### src/rtl/calc_pkg.sv
// Shared types for the calculator sequencer: FSM states and the
// one-hot display-select encodings.
package calc_pkg;

  typedef enum logic [2:0] {
    ENTER_A,
    ENTER_B,
    ENTER_OP,
    EXEC,
    WAIT,
    SHOW,
    ERR
  } calc_state_t;

  // Bit order: {en_res, en_op, en_b, en_a}
  localparam logic [3:0] EN_NONE = 4'b0000;
  localparam logic [3:0] EN_A    = 4'b0001;
  localparam logic [3:0] EN_B    = 4'b0010;
  localparam logic [3:0] EN_OP   = 4'b0100;
  localparam logic [3:0] EN_RES  = 4'b1000;

  function automatic logic [3:0] en_of(
    input calc_state_t s
  );
    logic [3:0] e;
    e = EN_NONE;
    unique case (1'b1)
      s == ENTER_A:  e = EN_A;
      s == ENTER_B:  e = EN_B;
      s == ENTER_OP: e = EN_OP;
      s == SHOW:     e = EN_RES;
      default:       e = EN_NONE;
    endcase
    return e;
  endfunction

endpackage

### src/rtl/calc_sequencer_if.sv
// Button/ALU control bundle between the calculator sequencer and
// its surroundings (buttons, operand registers, ALU, display mux).
interface calc_sequencer_if;

  logic progress;
  logic clear;
  logic alu_done;
  logic alu_err;
  logic ld_a;
  logic ld_b;
  logic ld_op;
  logic alu_start;
  logic en_a;
  logic en_b;
  logic en_op;
  logic en_res;
  logic busy;
  logic error;

  modport master (
    input  progress, clear,
    input  alu_done, alu_err,
    output ld_a, ld_b, ld_op,
    output alu_start,
    output en_a, en_b, en_op, en_res,
    output busy, error
  );

  modport slave (
    output progress, clear,
    output alu_done, alu_err,
    input  ld_a, ld_b, ld_op,
    input  alu_start,
    input  en_a, en_b, en_op, en_res,
    input  busy, error
  );

endinterface

### src/rtl/button_debounce.sv
// Level debouncer: dout follows din only after din has held a new
// value for CYCLES consecutive clocks.
module button_debounce #(
  parameter int CYCLES = 50000
) (
  input  logic clk,
  input  logic reset_n,
  input  logic din,
  output logic dout
);

  localparam int CW = $clog2(CYCLES + 1);

  logic [CW-1:0] cnt;

  always_ff @(posedge clk or negedge reset_n) begin
    if (!reset_n) begin
      cnt  <= '0;
      dout <= 1'b0;
    end else if (din == dout) begin
      cnt  <= '0;
    end else if (cnt == CW'(CYCLES - 1)) begin
      cnt  <= '0;
      dout <= din;
    end else begin
      cnt  <= cnt + 1'b1;
    end
  end

endmodule

### src/rtl/calc_sequencer.sv
// Calculator control FSM: A / B / operator entry, ALU run, result.
// Define CALC_DEBOUNCE_EN to debounce the progress button.
module calc_sequencer
  import calc_pkg::*;
#(
  parameter int TIMEOUT         = 1024,
  parameter int DEBOUNCE_CYCLES = 50000
) (
  input logic              clk,
  input logic              reset_n,
  calc_sequencer_if.master bus
);

  localparam int CW = $clog2(TIMEOUT);

  calc_state_t   state;
  calc_state_t   state_d;
  logic          sync1;
  logic          sync2;
  logic          prog_s;
  logic          prog_q;
  logic          rel;
  logic          tmo;
  logic [CW-1:0] cnt;
  logic          ld_a_d;
  logic          ld_b_d;
  logic          ld_op_d;
  logic [3:0]    en_q;

  always_ff @(posedge clk or negedge reset_n) begin
    if (!reset_n) begin
      sync1  <= 1'b0;
      sync2  <= 1'b0;
      prog_q <= 1'b0;
    end else begin
      sync1  <= bus.progress;
      sync2  <= sync1;
      prog_q <= prog_s;
    end
  end

`ifdef CALC_DEBOUNCE_EN
  button_debounce #(
    .CYCLES (DEBOUNCE_CYCLES)
  ) u_debounce (
    .clk     (clk),
    .reset_n (reset_n),
    .din     (sync2),
    .dout    (prog_s)
  );
`else
  logic unused_cfg;
  assign unused_cfg = (DEBOUNCE_CYCLES > 0);
  assign prog_s     = sync2;
`endif

  assign rel = prog_q & ~prog_s;
  assign tmo = (cnt == CW'(TIMEOUT - 1));

  always_comb begin
    state_d = state;
    ld_a_d  = 1'b0;
    ld_b_d  = 1'b0;
    ld_op_d = 1'b0;
    if (bus.clear) begin
      state_d = ENTER_A;
    end else begin
      unique case (state)
        ENTER_A: if (rel) begin
          state_d = ENTER_B;
          ld_a_d  = 1'b1;
        end
        ENTER_B: if (rel) begin
          state_d = ENTER_OP;
          ld_b_d  = 1'b1;
        end
        ENTER_OP: if (rel) begin
          state_d = EXEC;
          ld_op_d = 1'b1;
        end
        EXEC: state_d = WAIT;
        WAIT: begin
          if (bus.alu_done)
            state_d = bus.alu_err ? ERR : SHOW;
          else if (tmo)
            state_d = ERR;
        end
        SHOW, ERR: if (rel) state_d = ENTER_A;
        default: state_d = ENTER_A;
      endcase
    end
  end

  always_ff @(posedge clk or negedge reset_n) begin
    if (!reset_n) begin
      state <= ENTER_A;
      cnt   <= '0;
    end else begin
      state <= state_d;
      cnt   <= (state == WAIT) ? cnt + 1'b1 : '0;
    end
  end

  // alu_start launches off the EXEC state register, so it trails ld_op
  // by one cycle and the operator register is loaded before the ALU starts.
  always_ff @(posedge clk or negedge reset_n) begin
    if (!reset_n) begin
      bus.ld_a      <= 1'b0;
      bus.ld_b      <= 1'b0;
      bus.ld_op     <= 1'b0;
      bus.alu_start <= 1'b0;
      bus.busy      <= 1'b0;
      bus.error     <= 1'b0;
      en_q          <= EN_A;
    end else begin
      bus.ld_a      <= ld_a_d;
      bus.ld_b      <= ld_b_d;
      bus.ld_op     <= ld_op_d;
      bus.alu_start <= (state == EXEC) && !bus.clear;
      bus.busy      <= (state_d == EXEC) || (state_d == WAIT);
      bus.error     <= (state_d == ERR);
      en_q          <= en_of(state_d);
    end
  end

  assign bus.en_a   = en_q[0];
  assign bus.en_b   = en_q[1];
  assign bus.en_op  = en_q[2];
  assign bus.en_res = en_q[3];

endmodule

### src/flat_wrapper.sv
// flat-port wrapper written by rule: the top's interface ports become plain ports
module calc_sequencer_flat import calc_pkg::*;
#(
  parameter int TIMEOUT         = 1024,
  parameter int DEBOUNCE_CYCLES = 50000
)
  (clk, reset_n, bus_progress, bus_clear, bus_alu_done, bus_alu_err, bus_ld_a, bus_ld_b, bus_ld_op, bus_alu_start, bus_en_a, bus_en_b, bus_en_op, bus_en_res, bus_busy, bus_error);
  calc_sequencer_if bus_i ();
  input logic clk;
  input logic reset_n;
  input wire logic [$bits(bus_i.progress)-1:0] bus_progress;
  input wire logic [$bits(bus_i.clear)-1:0] bus_clear;
  input wire logic [$bits(bus_i.alu_done)-1:0] bus_alu_done;
  input wire logic [$bits(bus_i.alu_err)-1:0] bus_alu_err;
  output wire logic [$bits(bus_i.ld_a)-1:0] bus_ld_a;
  output wire logic [$bits(bus_i.ld_b)-1:0] bus_ld_b;
  output wire logic [$bits(bus_i.ld_op)-1:0] bus_ld_op;
  output wire logic [$bits(bus_i.alu_start)-1:0] bus_alu_start;
  output wire logic [$bits(bus_i.en_a)-1:0] bus_en_a;
  output wire logic [$bits(bus_i.en_b)-1:0] bus_en_b;
  output wire logic [$bits(bus_i.en_op)-1:0] bus_en_op;
  output wire logic [$bits(bus_i.en_res)-1:0] bus_en_res;
  output wire logic [$bits(bus_i.busy)-1:0] bus_busy;
  output wire logic [$bits(bus_i.error)-1:0] bus_error;
  assign bus_i.progress = bus_progress;
  assign bus_i.clear = bus_clear;
  assign bus_i.alu_done = bus_alu_done;
  assign bus_i.alu_err = bus_alu_err;
  assign bus_ld_a = bus_i.ld_a;
  assign bus_ld_b = bus_i.ld_b;
  assign bus_ld_op = bus_i.ld_op;
  assign bus_alu_start = bus_i.alu_start;
  assign bus_en_a = bus_i.en_a;
  assign bus_en_b = bus_i.en_b;
  assign bus_en_op = bus_i.en_op;
  assign bus_en_res = bus_i.en_res;
  assign bus_busy = bus_i.busy;
  assign bus_error = bus_i.error;
  calc_sequencer #(.TIMEOUT(TIMEOUT), .DEBOUNCE_CYCLES(DEBOUNCE_CYCLES)) u_core (.clk(clk), .reset_n(reset_n), .bus(bus_i));
endmodule
### config.mk
export PLATFORM = asap7
export DESIGN_NAME = calc_sequencer_flat
export DESIGN_NICKNAME = d
export VERILOG_FILES = /design/src/rtl/calc_pkg.sv /design/src/rtl/calc_sequencer_if.sv /design/src/rtl/button_debounce.sv /design/src/rtl/calc_sequencer.sv /design/src/flat_wrapper.sv
export SDC_FILE = /design/constraint.sdc
export NUM_CORES = 1
export LEC_CHECK = 0
export BUFFER_PORTS_ARGS = -buffer_cell BUFx2_ASAP7_75t_R
export CORE_ASPECT_RATIO = 1.2
export CORE_MARGIN = 0.5
export CORE_UTILIZATION = 51
export CORNER = BC
export CTS_BUF_LIST = BUFx8_ASAP7_75t_R
export DETAILED_ROUTE_END_ITERATION = 7
export PLACE_DENSITY = 0.73
export SYNTH_ARGS = -nofsm -noshare
export SYNTH_HDL_FRONTEND = slang
export SYNTH_SLANG_ARGS = --single-unit
### constraint.sdc
# times in ps, capacitances in fF
create_clock -name clk -period 560 [get_ports clk]
set_clock_uncertainty 20 [all_clocks]
set_input_delay 56 -clock clk [delete_from_list [all_inputs] [get_ports clk]]
set_output_delay 56 -clock clk [all_outputs]
set_load 5 [all_outputs]
# After elaboration in Yosys (flattened, before gate mapping)
# Index checks and enable logic that the tools add are counted.
# totals
elab_cells	52
register_bits	26
# op_classes
mux	18
n_addsub	1
n_bitwise	2
n_reduce_logical	6
n_eq_ne	13
# ops
cell	n
2-to-1 mux 3 bit	7
== test 3 bit (second input constant)	6
case mux 3 bit (6 select lines)	1
case mux 4 bit (4 select lines)	1
== test 3 x 2 -> 1 bit (second input constant)	4
adder 10 x 1 -> 10 bit (second input constant)	1
== test 10 bit (second input constant)	1
2-to-1 mux 10 bit	1
2-to-1 mux 1 bit	7
== test 3 x 1 -> 1 bit (second input constant)	2
zero test 3 bit	2
2-to-1 mux 2 bit	1
OR reduction 2 bit	1
AND 1 bit	1
logical AND 1 bit	1
zero test 1 bit	1
logical OR 1 bit	1
inverter 1 bit	1

# Longest topological paths before layout
# Gate-level depths: netlist (run 1).
# logic_depth
word_depth	7
depth_mapped	8

# Worst setup path before layout (run 1)
# OpenSTA, ideal clock, no wires.
# synth_path
path_type	register -> register
start	register u_core.cnt[0]
end	register u_core.cnt[9]
arrival_ps	190.4
synth_period_minus_slack_ps	225.1
stages_incl_launch_ff	6
setup_ps	14.7
setup_slack_ps	334.9
path_cell_list	DFFASRHQNx1 OR5x1 OR3x2 OR3x1 XOR2x2 AND2x2
# synth_between
elab_chain_cells	2
# synth_rtl
item	line_no	source
from (decl)	calc_sequencer.sv:24	logic [CW-1:0] cnt;
from (signal assigned)	calc_sequencer.sv:100	cnt <= (state == WAIT) ? cnt + 1'b1 : '0;
adder 10 x 1 -> 10 bit	calc_sequencer.sv:100	
2-to-1 mux 10 bit	calc_sequencer.sv:100	
# No other way between the ends.

# Worst setup path in the final report (run 1)
# Same ends and word-level chain as after synthesis.

==> results by group, run 1 <==
STA
  – Actual slew at the worst max-slew pin: 83.8 ps
  – # setup viols final: 0
  – Period minus WS final: between 200 and 250 ps
  – RSZ-0062 raised after global routing: no
  – Fin. max-slew vios: 0
  – Post-route setup TNS: 0 ps
  – Final cycle utilization of the critical path: a little over two fifths
  – Max_slew headroom: approximately 74%
  – Final hold violations: 0
  – Fmax: 4240 MHz

Synth
  – XOR/XNOR Fraction of Synth Area: around 2.7%
  – Yosys cell types: 29
  – Most common cell in the netlist: DFFASRHQNx1
  – Area share of fa/ha/maj cells after synthesis: less than 1%
  – Synth cell count leaders: DFFASRHQNx1 (26), INVx1 (16), AND3x1 (9), AND2x2 (7), NAND2x1 (6)
  – Yosys reg bits: 26
  – Ys async rst share: 100%
  – Register area share after synthesis: between 50% and 60%
  – Yosys top cell area share: a little over half
  – Yosys warnings: 1
  – Compound-Gate Fraction of Synth Area: 6.58%
  – Synth Flop Type: DFFASRHQNx1
  – Largest family of logic cells by synthesized area: simple AND/OR/NAND/NOR gates
  – Synth top area cells: DFFASRHQNx1 (55%), AND3x1 (4.4%), INVx1 (3.9%), AND2x2 (3.4%), NAND2x1 (2.9%)
  – Synth Instances: about 110
  – Syn Area/Cell: between 0.15 and 0.2 um2
  – Area of the mapped netlist: 17.9 um2
  – Cell taking the most area after synthesis: DFFASRHQNx1
  – Post-synthesis simple-gate area fraction: between 20% and 30%

GRT
  – Wire length of the first global-routing pass: ~440 um
  – Vias in the first global route: roughly 1000
  – GRT Total Usage: approximately 7.0%
  – Grt ovf: 0
  – Pin count of the biggest net entering global routing: 27

Floorplan
  – Effective utilization at floorplan: ~54%
  – Core Region: 33.2 um2
  – Die Area: between 40 and 50 um2
  – Die Span Y: roughly 7.5 um
  – Rows: 23
  – I/O Pins: 16
  – Floorplan die width: between 6 and 7 um

Placement
  – Detailed Place HPWL: approximately 190 um
  – Final GP Congestion: roughly 0.48
  – Post-placement cell count: around 190
  – PortBufs: 15

CTS
  – Post-CTS Setup Bufs: 0
  – H-tree depth: 1
  – Clk Latency, worst-skew pair: between 30 and 40 ps
  – CTS resizes: 0
  – CTS tree: built
  – Reg clk slew, reported paths: 13 ps
  – Clk Tree Root Cell: BUFx8
  – Clk buf depth: 2
  – Clock sink count: 26
  – TritonCTS buffer count: 3

Detailed routing
  – DR WL/cell: 1.25 um
  – DRT Pass-1 Iters: 3
  – DRT iter0 DRCs: 11
  – Detailed-route DRC error count: 0
  – Vias/cell: ~5.4
  – DRT Wirelength: around 250 um
  – Total number of vias: between 1000 and 1500
  – Detail Route Antenna Nets: 0

Job
  – Max cap viols: 0

Pwr
  – Worst vdd ir: between 4 and 5 mV
  – P_int: approximately 0.082 mW
  – Sw frac: roughly 29%
  – Sequential share of power: approximately two fifths
  – Pwr/cell area: roughly 5300 nW/um2
  – Gate power share: ~14%
  – Leak: 9.40 nW
  – Clock Power Share: between 40% and 50%
  – P_sw: 0.0332 mW

Setup path
  – CP cell instances: OR5x1, OR3x2, OR3x1, XOR2x2, AND2x2
  – Crit Path Max Fanout: 5
  – Critical path class: reg -> reg
  – Worst r2r src: u_core.cnt[0]
  – Arrival time of the worst setup path: approximately 240 ps
  – CP peak stage delay: approximately 54 ps
  – Reg2Reg Setup Slack: 324 ps
  – Slowest-stage cell, CP: DFFASRHQNx1
  – Worst Setup Start Kind: register
  – Worst R2R Path Depth: 5
  – CP endpoint kind: register
  – R2R Path End: u_core.cnt[9]
  – WP data required: approximately 560 ps

Hold path
  – Hold Crit Class: in -> reg
  – Hold Path Cell Cnt: 2
  – WHS Endpoint: u_core.sync1
  – Hold Crit Start: bus_progress

Final layout
  – Antenna cell count: 0
  – Layout area overhead: 22.2%
  – Share of layout cells above drive strength 1: a little under a third
  – Layout Cells excl Fill: around 200
  – Final core utilization: between 60% and 70%
  – Filler instances: 161
  – Nets@finish: 160

Run status
  – Status: complete, no violations
-- power groups by stage --
stage / clock, mW / sequential, mW / combinational (mW)
final: 0.0528 / 0.0468 / 0.0161
after global routing: 0.0553 / 0.0469 / 0.0169
after floorplan: 0 / 0.0464 / 0.0136
after CTS: 0.0539 / 0.0468 / 0.0161
after global placement: 0 / 0.0477 / 0.0157
after detailed placement: 0 / 0.0478 / 0.0159
-- worst max path at each step --
stage,from,to,cells past startpoint
2_1_floorplan,u_core.cnt[0],u_core.cnt[9],5
3_3_place_gp,u_core.cnt[0],u_core.cnt[9],5
3_5_place_dp,u_core.cnt[0],u_core.cnt[9],5
4_1_cts,u_core.cnt[0],u_core.cnt[9],5
5_1_grt,u_core.cnt[0],u_core.cnt[9],5
6_report,u_core.cnt[0],u_core.cnt[9],5
-- cell type report --
class | instances | area [um2] | area share [%]
Sequential cell | 26 | 9.86 | 44.9
Timing Repair Buffer | 16 | 1.17 | 5.32
Clock buffer | 4 | 0.700 | 3.19
Tie cell | 26 | 1.14 | 5.19
Multi-Input combinational cell | 61 | 6.71 | 30.6
Inverter | 20 | 1.02 | 4.65
Tap cell | 46 | 1.34 | 6.12
-- cell families (layout without fill, tap and decap cells) --
group | count (synthesis) | count (layout)
fa+ha+maj | 1 | 1
other cells | 1 | 26
compound gates | 9 | 9
simple gates | 48 | 48
buf+inv | 23 | 40
flops | 26 | 26
xor+xnor | 3 | 3
-- through the flow --
stage	worst slack [ps]	hold WS [ps]	total power [mW]	instance area [um2]
detailed placement	328	12.1	0.0637	21.2
finish	324	11.2	0.116	21.9
global placement	332	12.2	0.0635	21.2
global route	320	10.2	0.119	21.9
CTS	325	11.0	0.117	21.9
floorplan	335	10.2	0.0600	19.0
-- cells in the final DEF, fill, tap and decap left out --
cell type and count:
AO221x1 2, XOR2x2 3, OR3x1 4, OR2x2 3
TIEHIx1 26, NAND2x1 6, OA21x2 1, BUFx8 4
OR4x1 2, OR3x2 2, AND4x1 4, NOR3x1 3
AO21x2 1, MAJx2 1, INVx2 2, AND3x1 9
NAND2x2 1, BUFx2 16, OAI21x1 2, OA31x2 1
INVx1 16, INVx5 2, AND2x2 7, NOR2x1 2
AND5x1 3, OA211x2 2, OR5x1 1, DFFASRHQNx1 26
NOR3x2 1
-- repair_timing --
| action | CTS | global route |
|---|---|---|
| hold endpoints to repair | 1 | 0 |
| setup endpoints to repair | 0 | 0 |
| hold buffers | 1 | 0 |
-- flip-flops by register name, summed over array words and instances, names as in the netlist --
register              count
u_core.bus.alu_start      1
u_core.bus.busy           1
u_core.bus.error          1
u_core.bus.ld_a           1
u_core.bus.ld_b           1
u_core.bus.ld_op          1
u_core.cnt               10
u_core.en_q               4
u_core.prog_q             1
u_core.prog_s             1
u_core.state              3
u_core.sync1              1
-- critical path, delay by kind of cell, from the launching register on --
family	cells	cell delay, ps
AND/OR/NAND/NOR	4	121
XOR/XNOR	1	25
flip-flops	1	54
-- per-layer routing --
layer / wire length [um] / part of all wire (%) / vias to the layer above / global-route usage [%]
M3: 137 / 55 / 51 / 14.3
M2: 87 / 35 / 595 / 15.8
M1: - / - / 425 / -
M4: 20 / 8.0 / 11 / 2.18
M5: 4 / 1.6 / 0 / 2.34
M6: 0 / 0 / 0 / 0
M7: 0 / 0 / - / 0
No activity file was read; power rests on OpenSTA's default activity.
==> run 2, diff against run 1 <==
--- a/config.mk
+++ b/config.mk
@@ -12,7 +12,7 @@
 export CORNER = BC
 export CTS_BUF_LIST = BUFx8_ASAP7_75t_R
 export DETAILED_ROUTE_END_ITERATION = 7
-export PLACE_DENSITY = 0.73
+export PLACE_DENSITY = 0.75
 export SYNTH_ARGS = -nofsm -noshare
 export SYNTH_HDL_FRONTEND = slang
 export SYNTH_SLANG_ARGS = --single-unit
==> constraint.sdc (replaced) <==
# times in ps, capacitances in fF
create_clock -name clk -period 210 [get_ports clk]
set_clock_uncertainty 20 [all_clocks]
set_input_delay 21 -clock clk [delete_from_list [all_inputs] [get_ports clk]]
set_output_delay 21 -clock clk [all_outputs]
set_load 5 [all_outputs]
==> run 2 against run 1 <==
Effect of this change:
- critical endpoint unchanged
- via count is 9.8% higher
- final cell count up 12%
- clock power increased to 2.7 times the previous value
- combinational power grew to 3.4 times the previous value
- core utilization grew 6.1 points
- largest power group unchanged
- worst hold slack got worse by 9.7 ps
- cell area grew 9.2%
- the flow now finishes with violations (setup timing)
- fmax is 12% higher
==> results by group, run 2 (synthesized netlist as in run 1, its figures left out) <==
Run status
  – Status: finished, violations left (was complete, no violations)
  – Failing checks: setup timing

GRT
  – Grt ovf: 0 (unchanged)
  – Vias in the first global route: 1156 (was 1040)
  – GRT Total Usage: 7.81% (was 7.05%)
  – Wire length of the first global-routing pass: 477 um (was 442 um)
  – Pin count of the biggest net entering global routing: 26 (was 27)

STA
  – Final cycle utilization of the critical path: 100% (was 42.1%)
  – RSZ-0062 raised after global routing: yes (was no)
  – Actual slew at the worst max-slew pin: 83.1 ps (was 83.8 ps)
  – Fmax: 4740 MHz (was 4240 MHz)
  – # setup viols final: 1 (was 0)
  – Worst Slack Setup Final: -0.847 ps (was 324 ps)
  – Final hold violations: 0 (unchanged)
  – Post-route setup TNS: -0.847 ps (was 0 ps)
  – Period minus WS final: 211 ps (was 236 ps)
  – Max_slew headroom: 74.0% (was 73.8%)
  – Fin. max-slew vios: 0 (unchanged)

Hold path
  – WHS Endpoint: u_core.bus.busy (was u_core.sync1)
  – Hold Path Cell Cnt: 4 (was 2)
  – Hold Crit Start: bus_clear (was bus_progress)
  – Hold Crit Class: in -> reg (unchanged)

Final layout
  – Biggest register: u_core.cnt (unchanged)
  – Antenna cell count: 0 (unchanged)
  – Number of flip-flops in the largest register: 10 (unchanged)
  – Share of layout cells above drive strength 1: 40.1% (was 30.7%)
  – Register area: 9.86 um2 (unchanged)
  – Layout area overhead: 33.4% (was 22.2%)
  – Most frequent cells in the layout: BUFx2 (26), DFFASRHQNx1 (26), TIEHIx1 (26), INVx1 (16), BUFx3 (13) (was DFFASRHQNx1 (26), TIEHIx1 (26), INVx1 (16), BUFx2 (16), AND3x1 (9))
  – Final Instance Area: 23.9 um2 (was 21.9 um2)
  – Biggest regs: u_core.cnt (10), u_core.en_q (4), u_core.state (3) (unchanged)
  – Nets@finish: 184 (was 160)
  – Filler instances: 179 (was 161)
  – Footprint of the multi-input gates: 6.71 um2 (unchanged)
  – Layout Cells excl Fill: 223 (was 199)

Floorplan
  – I/O Pins: 16 (unchanged)
  – Die Area: 48.1 um2 (unchanged)
  – Die Span Y: 7.50 um (unchanged)
  – Core Region: 33.2 um2 (unchanged)
  – Rows: 23 (unchanged)
  – Floorplan die width: 6.42 um (unchanged)
  – Effective utilization at floorplan: 54.1% (unchanged)

Setup path
  – R2R Path End: u_core.cnt[9] (unchanged)
  – Arrival time of the worst setup path: 213 ps (was 237 ps)
  – WP data required: 212 ps (was 561 ps)
  – Critical path class: reg -> reg (unchanged)
  – CP peak stage delay: 44 ps (was 54 ps)
  – Worst Setup Start Kind: register (unchanged)
  – Slowest-stage cell, CP: DFFASRHQNx1 (unchanged)
  – Reg2Reg Setup Slack: -0.8 ps (was 324 ps)
  – Worst R2R Path Depth: 5 (unchanged)
  – Worst r2r src: u_core.cnt[0] (unchanged)
  – Crit Path Max Fanout: 4 (was 5)
  – CP cell instances: OR5x1, OR3x2, OR3x1, XOR2x2, AND2x2 (unchanged)
  – CP endpoint kind: register (unchanged)

CTS
  – Clock sink count: 26 (unchanged)
  – CTS tree: built (unchanged)
  – TritonCTS buffer count: 3 (unchanged)
  – H-tree depth: 1 (unchanged)
  – Reg clk slew, reported paths: 13 ps (about the same)
  – Clk Latency, worst-skew pair: 35 ps (about the same)
  – CTS resizes: 0 (unchanged)
  – Clk buf depth: 2 (unchanged)
  – Clk Tree Root Cell: BUFx8 (unchanged)

Placement
  – Placed inst area: 22.1 um2 (was 21.2 um2)
  – Post-placement cell count: 205 (was 194)
  – PortBufs: 15 (unchanged)
  – Final GP Congestion: 0.502 (was 0.477)
  – Detailed Place HPWL: 209 um (was 190 um)
  – Dpl ws: 1.30 ps (was 328 ps)

Pwr
  – Leak: 12.0 nW (was 9.40 nW)
  – Tot Pwr: 0.320 mW (was 0.116 mW)
  – Worst vdd ir: 9.64 mV (was 4.21 mV)
  – Pwr/cell area: 13400 nW/um2 (was 5280 nW/um2)

Detailed routing
  – DRT Wirelength: 284 um (was 249 um)
  – Detail Route Antenna Nets: 0 (unchanged)
  – DRT iter0 DRCs: 21 (was 11)
  – DRT Pass-1 Iters: 3 (unchanged)
  – Vias/cell: 5.33 (was 5.44)
  – DR WL/cell: 1.27 um (was 1.25 um)
  – Detailed-route DRC error count: 0 (unchanged)
  – Total number of vias: 1188 (was 1082)

Job
  – Max cap viols: 0 (unchanged)
-- run 2: cell count changes in the layout (fill, tap and decap cells not counted), sizes merged --
cell,before,now
BUF,20,44
-- run 2: worst max-delay path by stage --
stage	startpoint	to	slack [ps]	depth (start not counted)
2_1_floorplan	u_core.cnt[1]	u_core.cnt[9]	-13	5
3_3_place_gp	u_core.cnt[2]	u_core.cnt[9]	3	5
3_5_place_dp	u_core.cnt[2]	u_core.cnt[9]	1	5
4_1_cts	u_core.cnt[1]	u_core.cnt[9]	-0.5	5
5_1_grt	u_core.cnt[4]	u_core.cnt[9]	-5	5
6_report	u_core.cnt[0]	u_core.cnt[9]	-0.8	5
-- run 2: area by class of cell --
type                       count  share of cell area [%]
clock buffer                   4                    2.92
inverter                      20                    4.26
multi-input combinational     61                    28.0
sequential                    26                    41.2
tap                           46                    5.60
tie                           26                    4.75
timing repair buffer          40                    13.3
-- run 2: where the power goes --
group / internal [mW] / total, mW / switching (mW)
combinational: 0.0217 / 0.0550 / 0.0333
clock: 0.0863 / 0.143 / 0.0568
sequential: 0.119 / 0.122 / 0.00297
-- run 2: critical path: cells and delay by family, from the launching register on --
family           cells  cell delay [ps]
flip-flops           1               44
XOR/XNOR             1               25
AND/OR/NAND/NOR      4              109
-- run 2: per-stage QoR --
| step | utilization (%) | hold WS, ps |
|---|---|---|
| after floorplan | - | -24.8 |
| after global placement | 66.6 | 2.16 |
| after detailed placement | 66.6 | 2.27 |
| after CTS | 71.1 | 1.88 |
| after global routing | 72.1 | 2.06 |
| final | 72.1 | 1.47 |
-- run 2: repair_timing --
action	in CTS	in global routing
setup buffers	0	3
hold endpoints to repair	33	0
setup endpoints to repair	1	3
gates cloned	0	0
hold buffers	11	0
pin swaps	0	3
-- run 2: per-layer routing --
metal	vias to the layer above	routed length [um]	global-route usage (%)
M2	652	90	15.2
M6	0	0	0
M5	0	4	2.34
M1	473	-	-
M3	56	165	17.9
M7	-	0	0
M4	7	24	2.18
==> run 3, diff against run 2 <==
--- a/config.mk
+++ b/config.mk
@@ -13,6 +13,7 @@
 export CTS_BUF_LIST = BUFx8_ASAP7_75t_R
 export DETAILED_ROUTE_END_ITERATION = 7
 export PLACE_DENSITY = 0.75
+export RECOVER_POWER = 100
 export SYNTH_ARGS = -nofsm -noshare
 export SYNTH_HDL_FRONTEND = slang
 export SYNTH_SLANG_ARGS = --single-unit
==> run 3 against run 2 <==
Effect of this change:
- the run still ends with setup timing unresolved
- power down 0.57%
- worst hold slack about the same
- clock power about the same
- worst setup slack about the same
- count of clock-buffer cells in the layout unchanged
- critical path depth unchanged
- final cell count unchanged
==> results by group, run 3 (synthesized netlist as in run 1, its figures left out) <==
Final layout
  – Biggest register: u_core.cnt (unchanged)
  – Nets@finish: 184 (unchanged)
  – Antenna cell count: 0 (unchanged)
  – Biggest regs: u_core.cnt (10), u_core.en_q (4), u_core.state (3) (unchanged)
  – Layout area overhead: 32.7% (was 33.4%)
  – Number of flip-flops in the largest register: 10 (unchanged)
  – Layout Cells excl Fill: 223 (unchanged)
  – Most frequent cells in the layout: BUFx2 (30), DFFASRHQNx1 (26), TIEHIx1 (26), INVx1 (16), BUFx3 (10) (was BUFx2 (26), DFFASRHQNx1 (26), TIEHIx1 (26), INVx1 (16), BUFx3 (13))
  – Commonest non-fill, non-tap cell in the layout: BUFx2
  – Final core utilization: 71.7% (was 72.1%)
  – Share of layout cells above drive strength 1: 39.5% (was 40.1%)

Placement
  – PortBufs: 15 (unchanged)
  – Detailed Place HPWL: 209 um (unchanged)
  – Final GP Congestion: 0.502 (unchanged)
  – Post-placement cell count: 205 (unchanged)

STA
  – Final hold violations: 0 (unchanged)
  – Period minus WS final: 211 ps (about the same)
  – Hold Worst Slack: 1.47 ps (about the same)
  – Final cycle utilization of the critical path: 100% (about the same)
  – RSZ-0062 raised after global routing: yes (unchanged)
  – Actual slew at the worst max-slew pin: 83.2 ps (was 83.1 ps)
  – Fmax: 4740 MHz (about the same)
  – Worst Slack Setup Final: -0.834 ps (was -0.847 ps)
  – # setup viols final: 1 (unchanged)
  – Fin. max-slew vios: 0 (unchanged)
  – Max_slew headroom: 74.0% (about the same)

Detailed routing
  – Detail Route Antenna Nets: 0 (unchanged)
  – M3 WL post-DR: 165 um (unchanged)
  – Total number of vias: 1191 (was 1188)
  – M4 wire len: 25 um (was 24 um)
  – DR WL/cell: 1.27 um (unchanged)
  – DRT iter0 DRCs: 21 (unchanged)
  – DRT Pass-1 Iters: 3 (unchanged)
  – Detailed-route DRC error count: 0 (unchanged)
  – M2 WL: 89 um (was 90 um)
  – Vias/cell: 5.34 (was 5.33)
  – DRT Wirelength: 284 um (unchanged)

Pwr
  – Tot Pwr: 0.318 mW (was 0.320 mW)
  – Leak: 11.7 nW (was 12.0 nW)
  – Worst vdd ir: 9.61 mV (was 9.64 mV)
  – Pwr/cell area: 13400 nW/um2 (about the same)

Floorplan
  – Core Region: 33.2 um2 (unchanged)
  – Effective utilization at floorplan: 54.1% (unchanged)
  – Die Span Y: 7.50 um (unchanged)
  – Floorplan die width: 6.42 um (unchanged)
  – Die Area: 48.1 um2 (unchanged)
  – Rows: 23 (unchanged)
  – I/O Pins: 16 (unchanged)

Setup path
  – Cell family with the largest share of critical-path delay: simple AND/OR/NAND/NOR gates (unchanged)
  – CP cell instances: OR5x1, OR3x2, OR3x1, XOR2x2, AND2x2 (unchanged)
  – CP endpoint kind: register (unchanged)
  – CP peak stage delay: 44 ps (about the same)
  – Arrival time of the worst setup path: 213 ps (about the same)
  – Slowest-stage cell, CP: DFFASRHQNx1 (unchanged)
  – WP buf/inv: 0 (unchanged)
  – Critical path class: reg -> reg (unchanged)
  – Worst Setup Start Kind: register (unchanged)
  – WP data required: 212 ps (about the same)
  – Crit Path Max Fanout: 4 (unchanged)

Run status
  – Failing checks: setup timing (unchanged)
  – Status: finished, violations left (unchanged)

Job
  – Max cap viols: 0 (unchanged)

GRT
  – Wire length of the first global-routing pass: 477 um (unchanged)
  – Grt ovf: 0 (unchanged)
  – Pin count of the biggest net entering global routing: 26 (unchanged)
  – Vias in the first global route: 1156 (unchanged)
  – GRT Total Usage: 7.81% (unchanged)

CTS
  – Reg clk slew, reported paths: 13 ps (about the same)
  – H-tree depth: 1 (unchanged)
  – Clock sink count: 26 (unchanged)
  – TritonCTS buffer count: 3 (unchanged)
  – Clk Latency, worst-skew pair: 35 ps (about the same)
  – CTS tree: built (unchanged)
  – CTS resizes: 0 (unchanged)
  – Clk Tree Root Cell: BUFx8 (unchanged)
  – Clk buf depth: 2 (unchanged)

Hold path
  – Hold Crit Class: in -> reg (unchanged)
[run 3: cell count changes in the layout (fill, tap and decap cells not counted)]
| cell | before | now |
|---|---|---|
| BUFx2 | 26 | 30 |
| OR3x1 | 4 | 5 |
| OR3x2 | 2 | 1 |
| BUFx6f | 1 | 0 |
| BUFx3 | 13 | 10 |
[run 3: worst paths after layout]
path,start,end,slack [ps],cells past startpoint
max,u_core.cnt[0],u_core.cnt[9],-0.8,5
min,bus_clear,u_core.bus.busy,1,4
max reg2reg,u_core.cnt[0],u_core.cnt[9],-0.8,5
min reg2reg,u_core.sync1,u_core.prog_s,12,1
max in group asynchronous,reset_n,u_core.cnt[2],128,5
min in group asynchronous,reset_n,u_core.en_q[0],5,5
[run 3: repair_timing]
| item | in CTS | in global routing |
|---|---|---|
| endpoints found under the setup margin | 1 | 3 |
| endpoints found under the hold margin | 33 | 0 |
| setup buffers | 0 | 3 |
| pin swaps | 0 | 3 |
| hold buffers | 11 | 0 |
[run 3: area by class of cell]
class	instances	area, um2
flip-flops and latches	26	9.86
fillers	182	9.39
multi-input cells	61	6.69
repair buffers	40	3.06
well taps	46	1.34
tie cells	26	1.14
inverters	20	1.02
clock buffers	4	0.700
[run 3: through the flow]
step | cell area, um2 | setup slack, ps | TNS (ps)
floorplan | 19.0 | -13.0 | -16.5
global placement | 22.1 | 3.09 | 0
detailed placement | 22.1 | 1.30 | 0
CTS | 23.6 | -0.517 | -0.517
global route | 23.8 | -4.54 | -9.71
finish | 23.8 | -0.834 | -0.834
[run 3: worst min-delay path, delay by kind of cell]
family,cells,cell delay [ps]
buf+inv,2,24
simple gates,1,8
compound gates,1,16
[run 3: layer usage]
| metal | GRT usage [%] | share of wire [%] |
|---|---|---|
| M2 | 15.2 | 31 |
| M3 | 17.9 | 58 |
| M4 | 2.18 | 8.8 |
| M5 | 2.34 | 1.4 |
| M6 | 0 | 0 |
| M7 | 0 | 0 |
[run 3: where the power goes]
group / switching, mW / internal (mW) / total, mW
Clock: 0.0568 / 0.0863 / 0.143
Sequential: 0.00280 / 0.119 / 0.121
Combinational: 0.0332 / 0.0201 / 0.0534
Total: 0.0928 / 0.225 / 0.318
